<file path="src/rtl/reply_latency_meter.sv">
// Measures the cycles between the end of a guess frame and the MCU's YES/NO reply byte,
// reports each measurement, and tracks the longest latency and the first YES guess.
module reply_latency_meter #(
   parameter int unsigned CNT_W   = 24,
   parameter int unsigned TIMEOUT = 5_000_000
) (
   input  logic             CLK_50,
   input  logic             SW,
   input  logic             guess_sent,
   input  logic [7:0]       guess_byte,
   input  logic [7:0]       bus_byte,
   input  logic             clear_stats,
   output logic             result_valid,
   output logic [7:0]       result_guess,
   output logic [CNT_W-1:0] result_cycles,
   output logic [1:0]       result_kind,
   output logic [CNT_W-1:0] max_cycles,
   output logic [7:0]       max_guess,
   output logic             found,
   output logic [7:0]       found_guess
);

   typedef enum logic [1:0] {StIdle, StMeasure, StReport} state_e;

   localparam logic [7:0]       YesByte    = 8'h03;
   localparam logic [7:0]       NoByte     = 8'h04;
   localparam logic [1:0]       KindNo     = 2'b00;
   localparam logic [1:0]       KindYes    = 2'b01;
   localparam logic [1:0]       KindTmo    = 2'b10;
   localparam logic [CNT_W-1:0] CntLast    = CNT_W'(TIMEOUT - 1);
   localparam logic [CNT_W-1:0] TimeoutVal = CNT_W'(TIMEOUT);

   state_e           state_q, state_d;
   logic [CNT_W-1:0] cnt_q, cnt_d;
   logic             armed_q, armed_d;
   logic [7:0]       guess_q, guess_d;
   logic [7:0]       result_guess_q, result_guess_d;
   logic [CNT_W-1:0] result_cycles_q, result_cycles_d;
   logic [1:0]       result_kind_q, result_kind_d;
   logic [CNT_W-1:0] max_cycles_q, max_cycles_d;
   logic [7:0]       max_guess_q, max_guess_d;
   logic             found_q, found_d;
   logic [7:0]       found_guess_q, found_guess_d;

   logic is_reply;
   logic reply_hit;
   logic at_last;

   assign is_reply  = (bus_byte == YesByte) || (bus_byte == NoByte);
   // A reply only counts once the bus has shown a non-reply value since the guess went out.
   assign reply_hit = armed_q && is_reply;
   assign at_last   = (cnt_q == CntLast);

   // State and datapath registers with synchronous reset
   always_ff @(posedge CLK_50) begin
      if (SW) begin
         state_q         <= StIdle;
         cnt_q           <= '0;
         armed_q         <= 1'b0;
         guess_q         <= '0;
         result_guess_q  <= '0;
         result_cycles_q <= '0;
         result_kind_q   <= '0;
         max_cycles_q    <= '0;
         max_guess_q     <= '0;
         found_q         <= 1'b0;
         found_guess_q   <= '0;
      end else begin
         state_q         <= state_d;
         cnt_q           <= cnt_d;
         armed_q         <= armed_d;
         guess_q         <= guess_d;
         result_guess_q  <= result_guess_d;
         result_cycles_q <= result_cycles_d;
         result_kind_q   <= result_kind_d;
         max_cycles_q    <= max_cycles_d;
         max_guess_q     <= max_guess_d;
         found_q         <= found_d;
         found_guess_q   <= found_guess_d;
      end
   end

   // Next-state logic; a new guess restarts measurement from any state
   always_comb begin
      state_d = state_q;
      unique case (state_q)
         StIdle: begin
            if (guess_sent) state_d = StMeasure;
         end
         StMeasure: begin
            if (guess_sent)                state_d = StMeasure;
            else if (reply_hit || at_last) state_d = StReport;
            else                           state_d = StMeasure;
         end
         StReport: begin
            state_d = guess_sent ? StMeasure : StIdle;
         end
         default: state_d = StIdle;
      endcase
   end

   // Measurement datapath: capture guess, count, arm, and latch the result
   always_comb begin
      cnt_d           = cnt_q;
      armed_d         = armed_q;
      guess_d         = guess_q;
      result_guess_d  = result_guess_q;
      result_cycles_d = result_cycles_q;
      result_kind_d   = result_kind_q;
      if (guess_sent) begin
         guess_d = guess_byte;
         cnt_d   = '0;
         armed_d = !is_reply;
      end else if (state_q == StMeasure) begin
         if (!armed_q && !is_reply) armed_d = 1'b1;
         if (reply_hit) begin
            result_guess_d  = guess_q;
            result_cycles_d = cnt_q;
            result_kind_d   = (bus_byte == YesByte) ? KindYes : KindNo;
         end else if (at_last) begin
            result_guess_d  = guess_q;
            result_cycles_d = TimeoutVal;
            result_kind_d   = KindTmo;
         end else begin
            cnt_d = cnt_q + 1'b1;
         end
      end
   end

   // Statistics update on the report cycle; clear_stats has priority
   always_comb begin
      max_cycles_d  = max_cycles_q;
      max_guess_d   = max_guess_q;
      found_d       = found_q;
      found_guess_d = found_guess_q;
      if (state_q == StReport && result_kind_q != KindTmo) begin
         // Strict compare so ties keep the earlier guess.
         if (result_cycles_q > max_cycles_q) begin
            max_cycles_d = result_cycles_q;
            max_guess_d  = result_guess_q;
         end
         if (result_kind_q == KindYes && !found_q) begin
            found_d       = 1'b1;
            found_guess_d = result_guess_q;
         end
      end
      if (clear_stats) begin
         max_cycles_d  = '0;
         max_guess_d   = '0;
         found_d       = 1'b0;
         found_guess_d = '0;
      end
   end

   // Outputs
   always_comb begin
      result_valid  = (state_q == StReport);
      result_guess  = result_guess_q;
      result_cycles = result_cycles_q;
      result_kind   = result_kind_q;
      max_cycles    = max_cycles_q;
      max_guess     = max_guess_q;
      found         = found_q;
      found_guess   = found_guess_q;
   end

endmodule

</file>
<file path="config.mk">
export PLATFORM = ihp-sg13g2
export DESIGN_NAME = reply_latency_meter
export DESIGN_NICKNAME = d
export VERILOG_FILES = /design/src/rtl/reply_latency_meter.sv
export SDC_FILE = /design/constraint.sdc
export NUM_CORES = 1
export LEC_CHECK = 0
export BUFFER_PORTS_ARGS = -buffer_cell sg13g2_buf_2
export CORE_MARGIN = 25
export CORE_UTILIZATION = 64
export DETAILED_ROUTE_END_ITERATION = 8
export GPL_ROUTABILITY_DRIVEN = 0
export PLACE_DENSITY_LB_ADDON = 0.25
export SLEW_MARGIN = 0
export SYNTH_ARGS = -nofsm -noshare
export SYNTH_HDL_FRONTEND = slang
export SYNTH_SLANG_ARGS = --single-unit
</file>
<file path="constraint.sdc">
create_clock -name CLK_50 -period 2.8 [get_ports CLK_50]
set_input_delay 0 -clock CLK_50 [delete_from_list [all_inputs] [get_ports CLK_50]]
set_output_delay 0 -clock CLK_50 [all_outputs]
set_load 0.05 [all_outputs]
</file>
# Yosys cells after proc, flatten, opt, wreduce, memory -nomap -nowiden
# Index checks and enable logic that the tools add are counted.
word_totals:
  ff_bits: 110
  latch_bits: 0
  ramBits: 0
  mem_bits_ro: 0
  elab_cells: 59
  memories: 0
classes:
  n_addsub: 1
  mul: 0
  n_div: 0
  magnitude_cmp: 1
  eq_ne: 8
  n_shift: 0
  mux: 15
  bitwise_logic: 3
  reduce_logical: 20
op_table:
  columns: ["op", "n"]
  rows:
  - ["$mux 24", 2]
  - ["$add 24x1->24 const B", 1]
  - ["$eq 24x23->1 const B", 1]
  - ["$gt 24x24->1", 1]
  - ["$mux 8", 2]
  - ["$mux 2", 5]
  - ["$eq 8x2->1 const B", 1]
  - ["$eq 8x3->1 const B", 1]
  - ["$pmux 2 s3", 1]
  - ["$reduce_and 2->1", 3]
  - ["$reduce_and 3->1", 2]
  - ["$reduce_bool 2->1", 3]
  - ["$mux 1", 5]
  - ["$eq 2x1->1 const B", 2]
  - ["$logic_and 1x1->1", 4]
  - ["$ne 2x2->1 const B", 2]
  - ["$reduce_or 2->1", 2]
  - ["$logic_not 1->1", 3]
  - ["$not 1->1", 3]
  - ["$eq 2x2->1 const B", 1]
  - ["$logic_not 2->1", 1]
  - ["$logic_or 1x1->1", 2]

# Depth between registers and ports, before layout
# Gate-level depths: netlist of run 1.
depth:
  ltp_word: 7
  depth_mapped: 11

# Worst setup path before layout of run 1
# No wires, ideal clock.
synth_path:
  path_kind: "register to register"
  from: "register max_cycles_q[23] (netlist: max_cycles[23])"
  to: "register max_cycles_q[14] (netlist: max_cycles[14])"
  setup_time_ns: 0.117
  arrival_time_ns: 1.425
  required_ns: 2.683
  path_slack_ns: 1.258
  path_stages_with_launch: 11
  period_less_slack_ns: 1.542
  path_cell_list: "dfrbpq_1 buf_8 xnor2_1 nand4_1 or2_1 nor4_2 a22oi_1 buf_8 buf_16 o21ai_1 nand2b_1"
synth_between:
  elab_chain_len: 2
synth_lines:
  columns: ["item", "line_no", "source"]
  rows:
  - ["from (decl)", "40", "logic [CNT_W-1:0] max_cycles_q, max_cycles_d;"]
  - ["from (signal assigned)", "76", "max_cycles_q <= max_cycles_d;"]
  - ["$gt 24x24->1", "138", "if (result_cycles_q > max_cycles_q) begin"]
  - ["$reduce_and 2->1 (no source line)", null, null]
# No other way between the ends.
# A chain may end at the register's enable or synchronous reset.

# Worst setup path in the final report of run 1
layout_path:
  from: "register result_cycles_q[22] (netlist: result_cycles[22])"
  to: "register max_cycles_q[11] (netlist: max_cycles[11])"
layout_between:
  elab_chain_len: 2
layout_lines:
  columns: ["item", "line_no", "source"]
  rows:
  - ["from (decl)", "38", "logic [CNT_W-1:0] result_cycles_q, result_cycles_d;"]
  - ["from (signal assigned)", "74", "result_cycles_q <= result_cycles_d;"]
  - ["$gt 24x24->1", "138", null]
  - ["$reduce_and 2->1 (no source line)", null, null]
# No other way between the ends.

==> summary.md, run 1 <==
| Metric | Value |
|---|---|
| Status | `finished, violations left` |
| Failing checks | `fanout limit` |
| Die width | `about 190 um` |
| Port buffer count | `95` |
| Nets | `1,113` |
| 1st-iter DRT viols | `457` |
| First-pass GRT wire length | `41,300 um` |
| Crit path DAT | `2.30 ns` |
| Post-CTS sizing | `0` |
| Final slew viol count | `0` |
| FMAX | `470 MHz` |
| Detailed Route WL | `25,900 um` |
| Leakage power | `337 nW` |
| CP Data Required Time | `approximately 3 ns` |
| Initial antenna violation count | `0` |
| Final setup vio count | `0` |
| Placement Rows | `36` |
| Post-CTS Hold Buffers | `16` |
| Num Clock Sinks | `110` |
| Period minus WS final | `approximately 2.1 ns` |
| Hold WS | `0.0620 ns` |
| Post-synthesis cell count | `844` |
| Max-fanout violation count | `1` |
| Final setup TNS | `0 ns` |
| Syn avg cell area | `14.8 um^2` |
| Share of cells above drive strength 1 | `about an eighth` |
| Final hold vios | `0` |
| Critical path type | `flop to flop` |
| Post-DR wirelength/cell | `23.7 um` |
| Crit share post-route | `75.9%` |
| Post-detail-place hpwl | `19,600 um` |
| Number of CTS-inserted buffers | `17` |
| Max-cap viol count | `0` |
| All-Layer GR Usage | `9.75%` |
| Most area-consuming cells after synthesis | `dfrbpq_1 (43%), a21oi_1 (7.5%), nand2_1 (6.8%), nand2b_1 (4.9%), nor2_1 (4.5%)` |
| Commonest non-fill, non-tap cell in the layout | `nand2_1` |
| Die Ht | `190 um` |
| Synth cell types | `35` |
| Via count | `6,364` |
| Drt drc | `0` |
| Clock buffer depth | `2` |
| Clk slew on worst S/H paths | `0.03 ns` |
| Clock tree from TritonCTS | `built` |
| Crit path capture type | `flop` |
| Clock root cell | `buf_8` |
| Gr ovfl total | `0` |
| Core area | `roughly 19,000 um^2` |
| Via density | `5.82` |
| Synth warn | `1` |
| Post-route ant nets | `0` |
| Max_slew headroom | `between 70% and 80%` |
| Starting Density | `about two thirds` |
| N_taps | `0` |
| RSZ-0062 raised after global routing | `false` |
| Power Density | `between 200 and 250 nW/um^2` |
| Synth Register Bits | `110` |
| Pin count of the biggest net entering global routing | `17` |
| Post-CTS Setup Bufs | `0` |
| Worst skew pair latency | `0.30 ns` |
| First-pass iteration count of the detailed router | `5` |
| Synth Cell Area | `12,500 um^2` |
| Setup crit start kind | `flop` |
| Fill cells | `~850` |
| H-Tree Depth | `4` |
| Pin slew with the least headroom to its limit | `0.646 ns` |
| # IOs | `96` |
| Area delta synth->final | `18.8%` |
| Sequential area share after synthesis | `43.1%` |
| Total die area | `36,000 um^2` |
| Worst Hold Class | `input pin to flop` |
| Most frequent cells in the layout | `nand2_1 (118), dfrbpq_1 (110), tiehi (110)` |
| Crit Path Max Fanout | `8` |
| Max IR drop VDD | `0.00400 V` |
| Diode count | `0` |
| Number of global-route vias before repair | `6,276` |
| Top-area cell type share of the netlist area | `43.1%` |
| Final Skew | `0.0140 ns` |
| Largest area contributor in the netlist | `dfrbpq_1` |
==> through the flow <==
step / std cells / instance area [um^2] / setup WS (ns) / util [%] / power, mW
4_1_cts: 1093 / 14900 / 0.713 / 78.5 / 3.54
3_5_place_dp: 1058 / 13900 / 0.732 / 73.1 / 2.23
6_report: 1093 / 14900 / 0.674 / 78.5 / 3.53
5_1_grt: 1093 / 14900 / 0.472 / 78.5 / 3.62
2_1_floorplan: 953 / 13300 / 1.26 / - / 2.21
3_3_place_gp: 1058 / 13900 / 0.749 / 73.1 / 2.23
==> layout make-up <==
class	count	area (um^2)	area share, %
multi-input cells	654	6170	41.5
tie cells	110	798	5.37
inverters	11	59.9	0.403
clock inverters	2	10.9	0.0732
clock buffers	17	749	5.04
flip-flops and latches	110	5390	36.2
repair buffers	189	1690	11.4
==> cells in the mapped netlist, drive strengths merged <==
cell / instances
o21ai: 42
xnor2: 27
nand2b: 67
mux2: 8
nand3b: 4
buf: 68
or3: 1
nand4: 45
and2: 46
tiehi: 1
a22oi: 4
nand2: 118
nor2: 78
nor3: 19
inv: 11
and3: 2
nor2b: 21
and4: 3
a221oi: 4
xor2: 21
nand3: 30
a21oi: 104
dfrbpq: 110
nor4: 7
or2: 3
==> power by group <==
part	internal (mW)	switching, mW	total, mW
Sequential	2.14	0.00402	2.14
Clock	0.857	0.445	1.30
Combinational	0.0328	0.0567	0.0897
Total	3.03	0.506	3.53
==> cells by family after synthesis <==
logic type,after synthesis,share of synthesized area [%]
simple gates,444,31.2
compound gates,154,11.4
flops,110,43.1
buf+inv,79,7.58
xor+xnor,48,5.57
mux,8,1.16
other cells,1,0.0580
==> registers in the layout, indices dropped and copies added, names as in the netlist <==
signal	count
max_cycles	24
cnt_q	24
state_q	2
found_guess	8
armed_q	1
result_kind	2
found	1
result_cycles	24
max_guess	8
result_guess	8
guess_q	8
==> worst paths after layout <==
kind / cells after the start / slack [ns] / endpoint / start
min reg2reg: 2 / 0.29 / result_guess[7] / guess_q[7]
max reg2reg: 10 / 0.67 / max_cycles[11] / result_cycles[22]
min: 4 / 0.06 / result_cycles[0] / guess_sent
max: 10 / 0.67 / max_cycles[11] / result_cycles[22]
==> critical path: stages (launching register included) <==
cell and delay (ns):
dfrbpq_1 0.24, nand2b_1 0.12, o21ai_1 0.11, a22oi_1 0.09, a221oi_1 0.55, buf_1 0.24
buf_1 0.16, buf_1 0.18, nand4_1 0.14, o21ai_1 0.07, nand2b_1 0.09
==> layer usage <==
| metal | vias up | GRT usage (%) | wire length, um |
|---|---|---|---|
| Metal1 | 3319 | - | - |
| Metal2 | 2846 | 25.2 | 13800 |
| Metal3 | 194 | 14.6 | 10800 |
| Metal4 | 5 | 0.381 | 1260 |
| Metal5 | - | 0 | 29 |
(Power assumes the default switching activity.)
==> run 2: changes to the inputs <==
CORE_UTILIZATION = 59   (was 64)
clock period = 1.99 ns   (was 2.8 ns; I/O delays follow)
==> summary.md, run 2 (same netlist as run 1, synthesis figures left out) <==
| Metric | Value |
|---|---|
| Post-CTS sizing | `0` |
| Crit path DAT | `1.94 ns` |
| H-Tree Depth | `4` |
| Worst hold start | `bus_byte[4]` |
| Leakage power | `447 nW` |
| Final Core Density | `72.1%` |
| CP Data Required Time | `approximately 2.2 ns` |
| Post-CTS Setup Bufs | `0` |
| Fill cells | `around 990` |
| Num Clock Sinks | `110` |
| Setup crit start kind | `flop` |
| Power Density | `around 330 nW/um^2` |
| Initial antenna violation count | `0` |
| Crit-path leading delay family | `buffers and inverters` |
| DP Area | `14,000 um^2` |
| Max-fanout violation count | `1` |
| Post-detail-place hpwl | `19,600 um` |
| Status | `finished, violations left` |
| Final slew viol count | `0` |
| Final instance area | `15,000 um^2` |
| Pin slew with the least headroom to its limit | `0.460 ns` |
| All-Layer GR Usage | `8.79%` |
| Pin count of the biggest net entering global routing | `17` |
| Max-cap viol count | `0` |
| # IOs | `96` |
| Final setup vio count | `0` |
| Die width | `196 um` |
| Max_slew headroom | `81.7%` |
| R2R Path End | `max_cycles[0]` |
| Final setup TNS | `0 ns` |
| Number of global-route vias before repair | `6,194` |
| Core area | `20,800 um^2` |
| Port buffer count | `95` |
| Metal3 Wirelength | `10,700 um` |
| Clock root cell | `buf_8` |
| Share of cells above drive strength 1 | `12.2%` |
| Worst R2R Path Depth | `10` |
| Worst skew pair latency | `about 0.30 ns` |
| CP Cell Sequence | `nand2b_1, o21ai_1, a22oi_1, a221oi_1, buf_1, buf_1, buf_1, nand4_1, o21ai_1, nand2b_1` |
| Metal2 wire length | `between 10,000 and 15,000 um` |
| Die Ht | `196 um` |
| Commonest non-fill, non-tap cell in the layout | `nand2_1` |
| Nets | `1,128` |
| Crit path launch | `result_cycles[22]` |
| Crit Path Max Fanout | `8` |
| Worst setup path end | `max_cycles[0]` |
| Drt drc | `0` |
| Most used cell, CP | `buf_1` |
| 1st-iter DRT viols | `455` |
| Clk slew on worst S/H paths | `about 0.03 ns` |
| Post-route ant nets | `0` |
| Clock buffer depth | `2` |
| First-pass GRT wire length | `40,000 um` |
| Post-DR wirelength/cell | `23.0 um` |
| Crit path capture type | `flop` |
| Max IR drop VDD | `0.00767 V` |
| FMAX | `566 MHz` |
| Period minus WS final | `1.77 ns` |
| Final Skew | `0.00594 ns` |
| Placement Rows | `38` |
| RSZ-0062 raised after global routing | `false` |
| R2R setup slack | `around 0.22 ns` |
| Slowest CP cell | `dfrbpq_1` |
| Setup Slack @ Placement | `0.313 ns` |
| Diode count | `0` |
| Biggest cell delay along the critical path | `0.25 ns` |
| Failing checks | `fanout limit` |
| Total die area | `38,300 um^2` |
| Total Power | `slightly below 5 mW` |
| Starting Density | `about three fifths` |
| Post-CTS Hold Buffers | `15` |
| Area delta synth->final | `19.9%` |
| Worst Hold Class | `input pin to flop` |
| N_taps | `0` |
| Via count | `roughly 6,300` |
| Via density | `5.66` |
| Final WS setup | `between 0.2 and 0.25 ns` |
| Metal4 WL post-DR | `921 um` |
| Worst Path Buf+Inv | `3` |
| First-pass iteration count of the detailed router | `5` |
| Clock tree from TritonCTS | `built` |
| Number of CTS-inserted buffers | `17` |
| Most frequent cells in the layout | `nand2_1 (118), dfrbpq_1 (110), tiehi (110)` |
| Post-Layout Cell Count | `1,108` |
| Crit share post-route | `88.7%` |
| Detailed Route WL | `25,500 um` |
| Final hold vios | `0` |
| Gr ovfl total | `0` |
| Placed cell count | `1,074` |
| CP Depth | `10` |
| Worst reg2reg startpoint | `result_cycles[22]` |
| Hold WS | `approximately 0.052 ns` |
| Hold path cells | `5` |
| Critical path type | `flop to flop` |
## run 2: cell count changes in the layout (fill, tap and decap cells not counted)
cell	previous run	this run
buf_1	75	87
buf_2	98	100
dlygate4sd3_1	16	15
buf_8	1	3
## run 2: area by class of cell
type | instances | area, um^2 | area share, %
multi-input combinational | 654 | 6170 | 41.1
timing repair buffer | 204 | 1830 | 12.2
clock inverter | 2 | 10.9 | 0.0725
clock buffer | 17 | 749 | 4.99
tie | 110 | 798 | 5.32
inverter | 11 | 59.9 | 0.399
sequential | 110 | 5390 | 35.9
## run 2: report_power, final
group,switching [mW],total (mW),internal [mW]
Sequential,0.00494,3.01,3.01
Clock,0.625,1.83,1.21
Combinational,0.0773,0.127,0.0491
Total,0.707,4.97,4.26
## run 2: worst min-delay path by stage
stage	end	slack, ns
2_1_floorplan	guess_q[7]	0.11
4_1_cts	armed_q	0.03
6_report	armed_q	0.05
5_1_grt	result_kind[0]	0.07
3_3_place_gp	guess_q[5]	0.18
3_5_place_dp	guess_q[2]	0.18
## run 2: worst min-delay path: cells and delay by family
| family | cells | cell delay (ns) |
|---|---|---|
| buffers and inverters | 1 | 0.05 |
| AND/OR/NAND/NOR | 2 | 0.11 |
| AO/OA/AOI/OAI | 2 | 0.12 |
## run 2: layer usage
layer	track usage [%]	vias to the layer above	part of all wire [%]
Metal5	0	-	0
Metal4	0.148	0	3.6
Metal3	13.2	129	42
Metal2	22.9	2798	54
Metal1	-	3344	-
==> run 3: changes to the inputs <==
--- a/config.mk
+++ b/config.mk
@@ -12,4 +12,5 @@
 export GPL_ROUTABILITY_DRIVEN = 0
 export PLACE_DENSITY_LB_ADDON = 0.25
+export SETUP_SLACK_MARGIN = 0.2
 export SLEW_MARGIN = 0
 export SYNTH_ARGS = -nofsm -noshare
==> constraint.sdc (replaced) <==
create_clock -name CLK_50 -period 1.99 [get_ports CLK_50]
set_input_delay 0 -clock CLK_50 [delete_from_list [all_inputs] [get_ports CLK_50]]
set_output_delay 0 -clock CLK_50 [all_outputs]
set_load 0.01 [all_outputs]
==> summary.md, run 3 (same netlist as run 1, synthesis figures left out) <==
| Metric | Value |
|---|---|
| Final slew viol count | `0` |
| Die Ht | `196 um` |
| Internal power | `4.26 mW` |
| Area delta synth->final | `20.3%` |
| Clk slew on worst S/H paths | `0.03 ns` |
| Switching power | `0.714 mW` |
| Total die area | `~38,000 um^2` |
| Worst hold start | `bus_byte[4]` |
| Worst skew pair latency | `0.30 ns` |
| Combinational power share | `2.5%` |
| Final WS setup | `0.336 ns` |
| Starting Density | `60.1%` |
| Status | `finished, violations left` |
| Final setup vio count | `0` |
| Power Density | `330 nW/um^2` |
| Flop pwr share | `about three fifths` |
| Post-DR wirelength/cell | `22.9 um` |
| R2R Path End | `max_cycles[14]` |
| Period minus WS final | `approximately 1.7 ns` |
| Final setup TNS | `0 ns` |
| Final hold vios | `0` |
| N_taps | `0` |
| Max-cap viol count | `0` |
| Nets | `1,132` |
| Initial antenna violation count | `0` |
| First-pass GRT wire length | `40,000 um` |
| Core area | `20,800 um^2` |
| Final Skew | `roughly 0.0066 ns` |
| Share of cells above drive strength 1 | `between 10% and 20%` |
| H-Tree Depth | `4` |
| Placement Rows | `38` |
| Setup crit start kind | `flop` |
| First-pass iteration count of the detailed router | `5` |
| Diode count | `0` |
| Gr ovfl total | `0` |
| Number of CTS-inserted buffers | `17` |
| Commonest non-fill, non-tap cell in the layout | `nand2_1` |
| Clock root cell | `buf_8` |
| CP Data Required Time | `2.17 ns` |
| Clock tree from TritonCTS | `built` |
| # IOs | `96` |
| Crit share post-route | `83.1%` |
| Most frequent cells in the layout | `nand2_1 (118), tiehi (110), dfrbpq_1 (106), buf_2 (106), a21oi_1 (104)` |
| Crit Path Max Fanout | `8` |
| Detailed Route WL | `~26,000 um` |
| Max IR drop VDD | `0.00766 V` |
| Drt drc | `0` |
| Clock power frac | `37.0%` |
| Hold path cells | `5` |
| Failing checks | `fanout limit` |
| Post-route ant nets | `0` |
| 1st-iter DRT viols | `434` |
| Switching share of total power | `around 14%` |
| Hold path endpoint | `armed_q` |
| R2R setup slack | `about 0.34 ns` |
| Crit path capture type | `flop` |
| Via density | `5.66` |
| Leakage power | `roughly 440 nW` |
| Worst reg2reg startpoint | `result_cycles[21]` |
| Via count | `6,292` |
| RSZ-0062 raised after global routing | `false` |
| Clock buffer depth | `2` |
| Pin slew with the least headroom to its limit | `0.461 ns` |
| Worst Hold Class | `input pin to flop` |
| Crit path DAT | `1.83 ns` |
| Max-fanout violation count | `1` |
| Num Clock Sinks | `110` |
| Port buffer count | `between 90 and 100` |
| Die width | `196 um` |
| Critical path type | `flop to flop` |
| Max_slew headroom | `approximately four fifths` |
| Post-detail-place hpwl | `19,600 um` |
| Setup Slack @ Placement | `0.313 ns` |
| Number of global-route vias before repair | `6,194` |
| FMAX | `around 600 MHz` |
| Worst R2R Path Depth | `10` |
| Pin count of the biggest net entering global routing | `17` |
| All-Layer GR Usage | `slightly below 9%` |
==> run 3: changes by cell type in the layout (fill, tap and decap cells not counted) <==
cell,before,now
dfrbpq_1,110,106
buf_1,87,85
dfrbpq_2,0,4
buf_2,100,106
==> run 3: repair_timing <==
action | in CTS | in global routing
setup buffers | 0 | 4
gates resized for setup | 0 | 10
endpoints found under the setup margin | 0 | 24
hold buffers | 15 | 0
endpoints found under the hold margin | 10 | 0
==> run 3: through the flow <==
stage	instances	power [mW]	area (um^2)	utilization [%]	hold WS, ns
after detailed placement	1074	3.14	14000	67.3	0.181
after CTS	1108	4.99	15000	72.1	0.0284
after floorplan	953	3.11	13300	-	0.106
after global routing	1112	5.08	15100	72.3	0.0681
final	1112	4.98	15100	72.3	0.0472
after global placement	1074	3.14	14000	67.3	0.177
==> run 3: worst max-delay path, stage by stage (launching register included) <==
cell and delay [ns]:
dfrbpq_1 0.25, xnor2_1 0.12, nand4_1 0.14, or2_1 0.17, buf_1 0.09, nor3_1 0.10
a22oi_1 0.09, buf_1 0.17, buf_1 0.17, o21ai_1 0.13, nand2b_1 0.09
==> run 3: how the worst max path moves through the flow <==
stage                 startpoint             end  slack, ns
3_3_place_gp   result_cycles[19]  max_cycles[18]       0.33
4_1_cts        result_cycles[22]   max_cycles[0]       0.25
5_1_grt           max_cycles[22]  max_cycles[17]       0.20
6_report       result_cycles[21]  max_cycles[14]       0.34
2_1_floorplan     max_cycles[23]  max_cycles[14]       0.62
3_5_place_dp   result_cycles[22]   max_cycles[1]       0.31
==> run 3: power by group through the flow <==
stage	registers, mW	clock network [mW]	logic, mW
2_1_floorplan	3.04	0	0.0689
3_3_place_gp	3.04	0	0.102
3_5_place_dp	3.04	0	0.102
4_1_cts	3.01	1.86	0.120
5_1_grt	3.01	1.93	0.142
6_report	3.01	1.84	0.126
==> run 3: layer usage <==
metal | track usage (%) | up-vias | routed length, um
Metal5 | 0 | - | 0
Metal1 | - | 3355 | -
Metal3 | 13.2 | 120 | 10700
Metal2 | 22.9 | 2817 | 14100
Metal4 | 0.148 | 0 | 770
==> run 3: layout make-up <==
class | instances | area [um^2]
multi-input cells | 654 | 6170
flip-flops and latches | 110 | 5400
clock buffers | 17 | 749
inverters | 11 | 59.9
fillers | 986 | 5770
tie cells | 110 | 798
clock inverters | 2 | 10.9
repair buffers | 208 | 1870
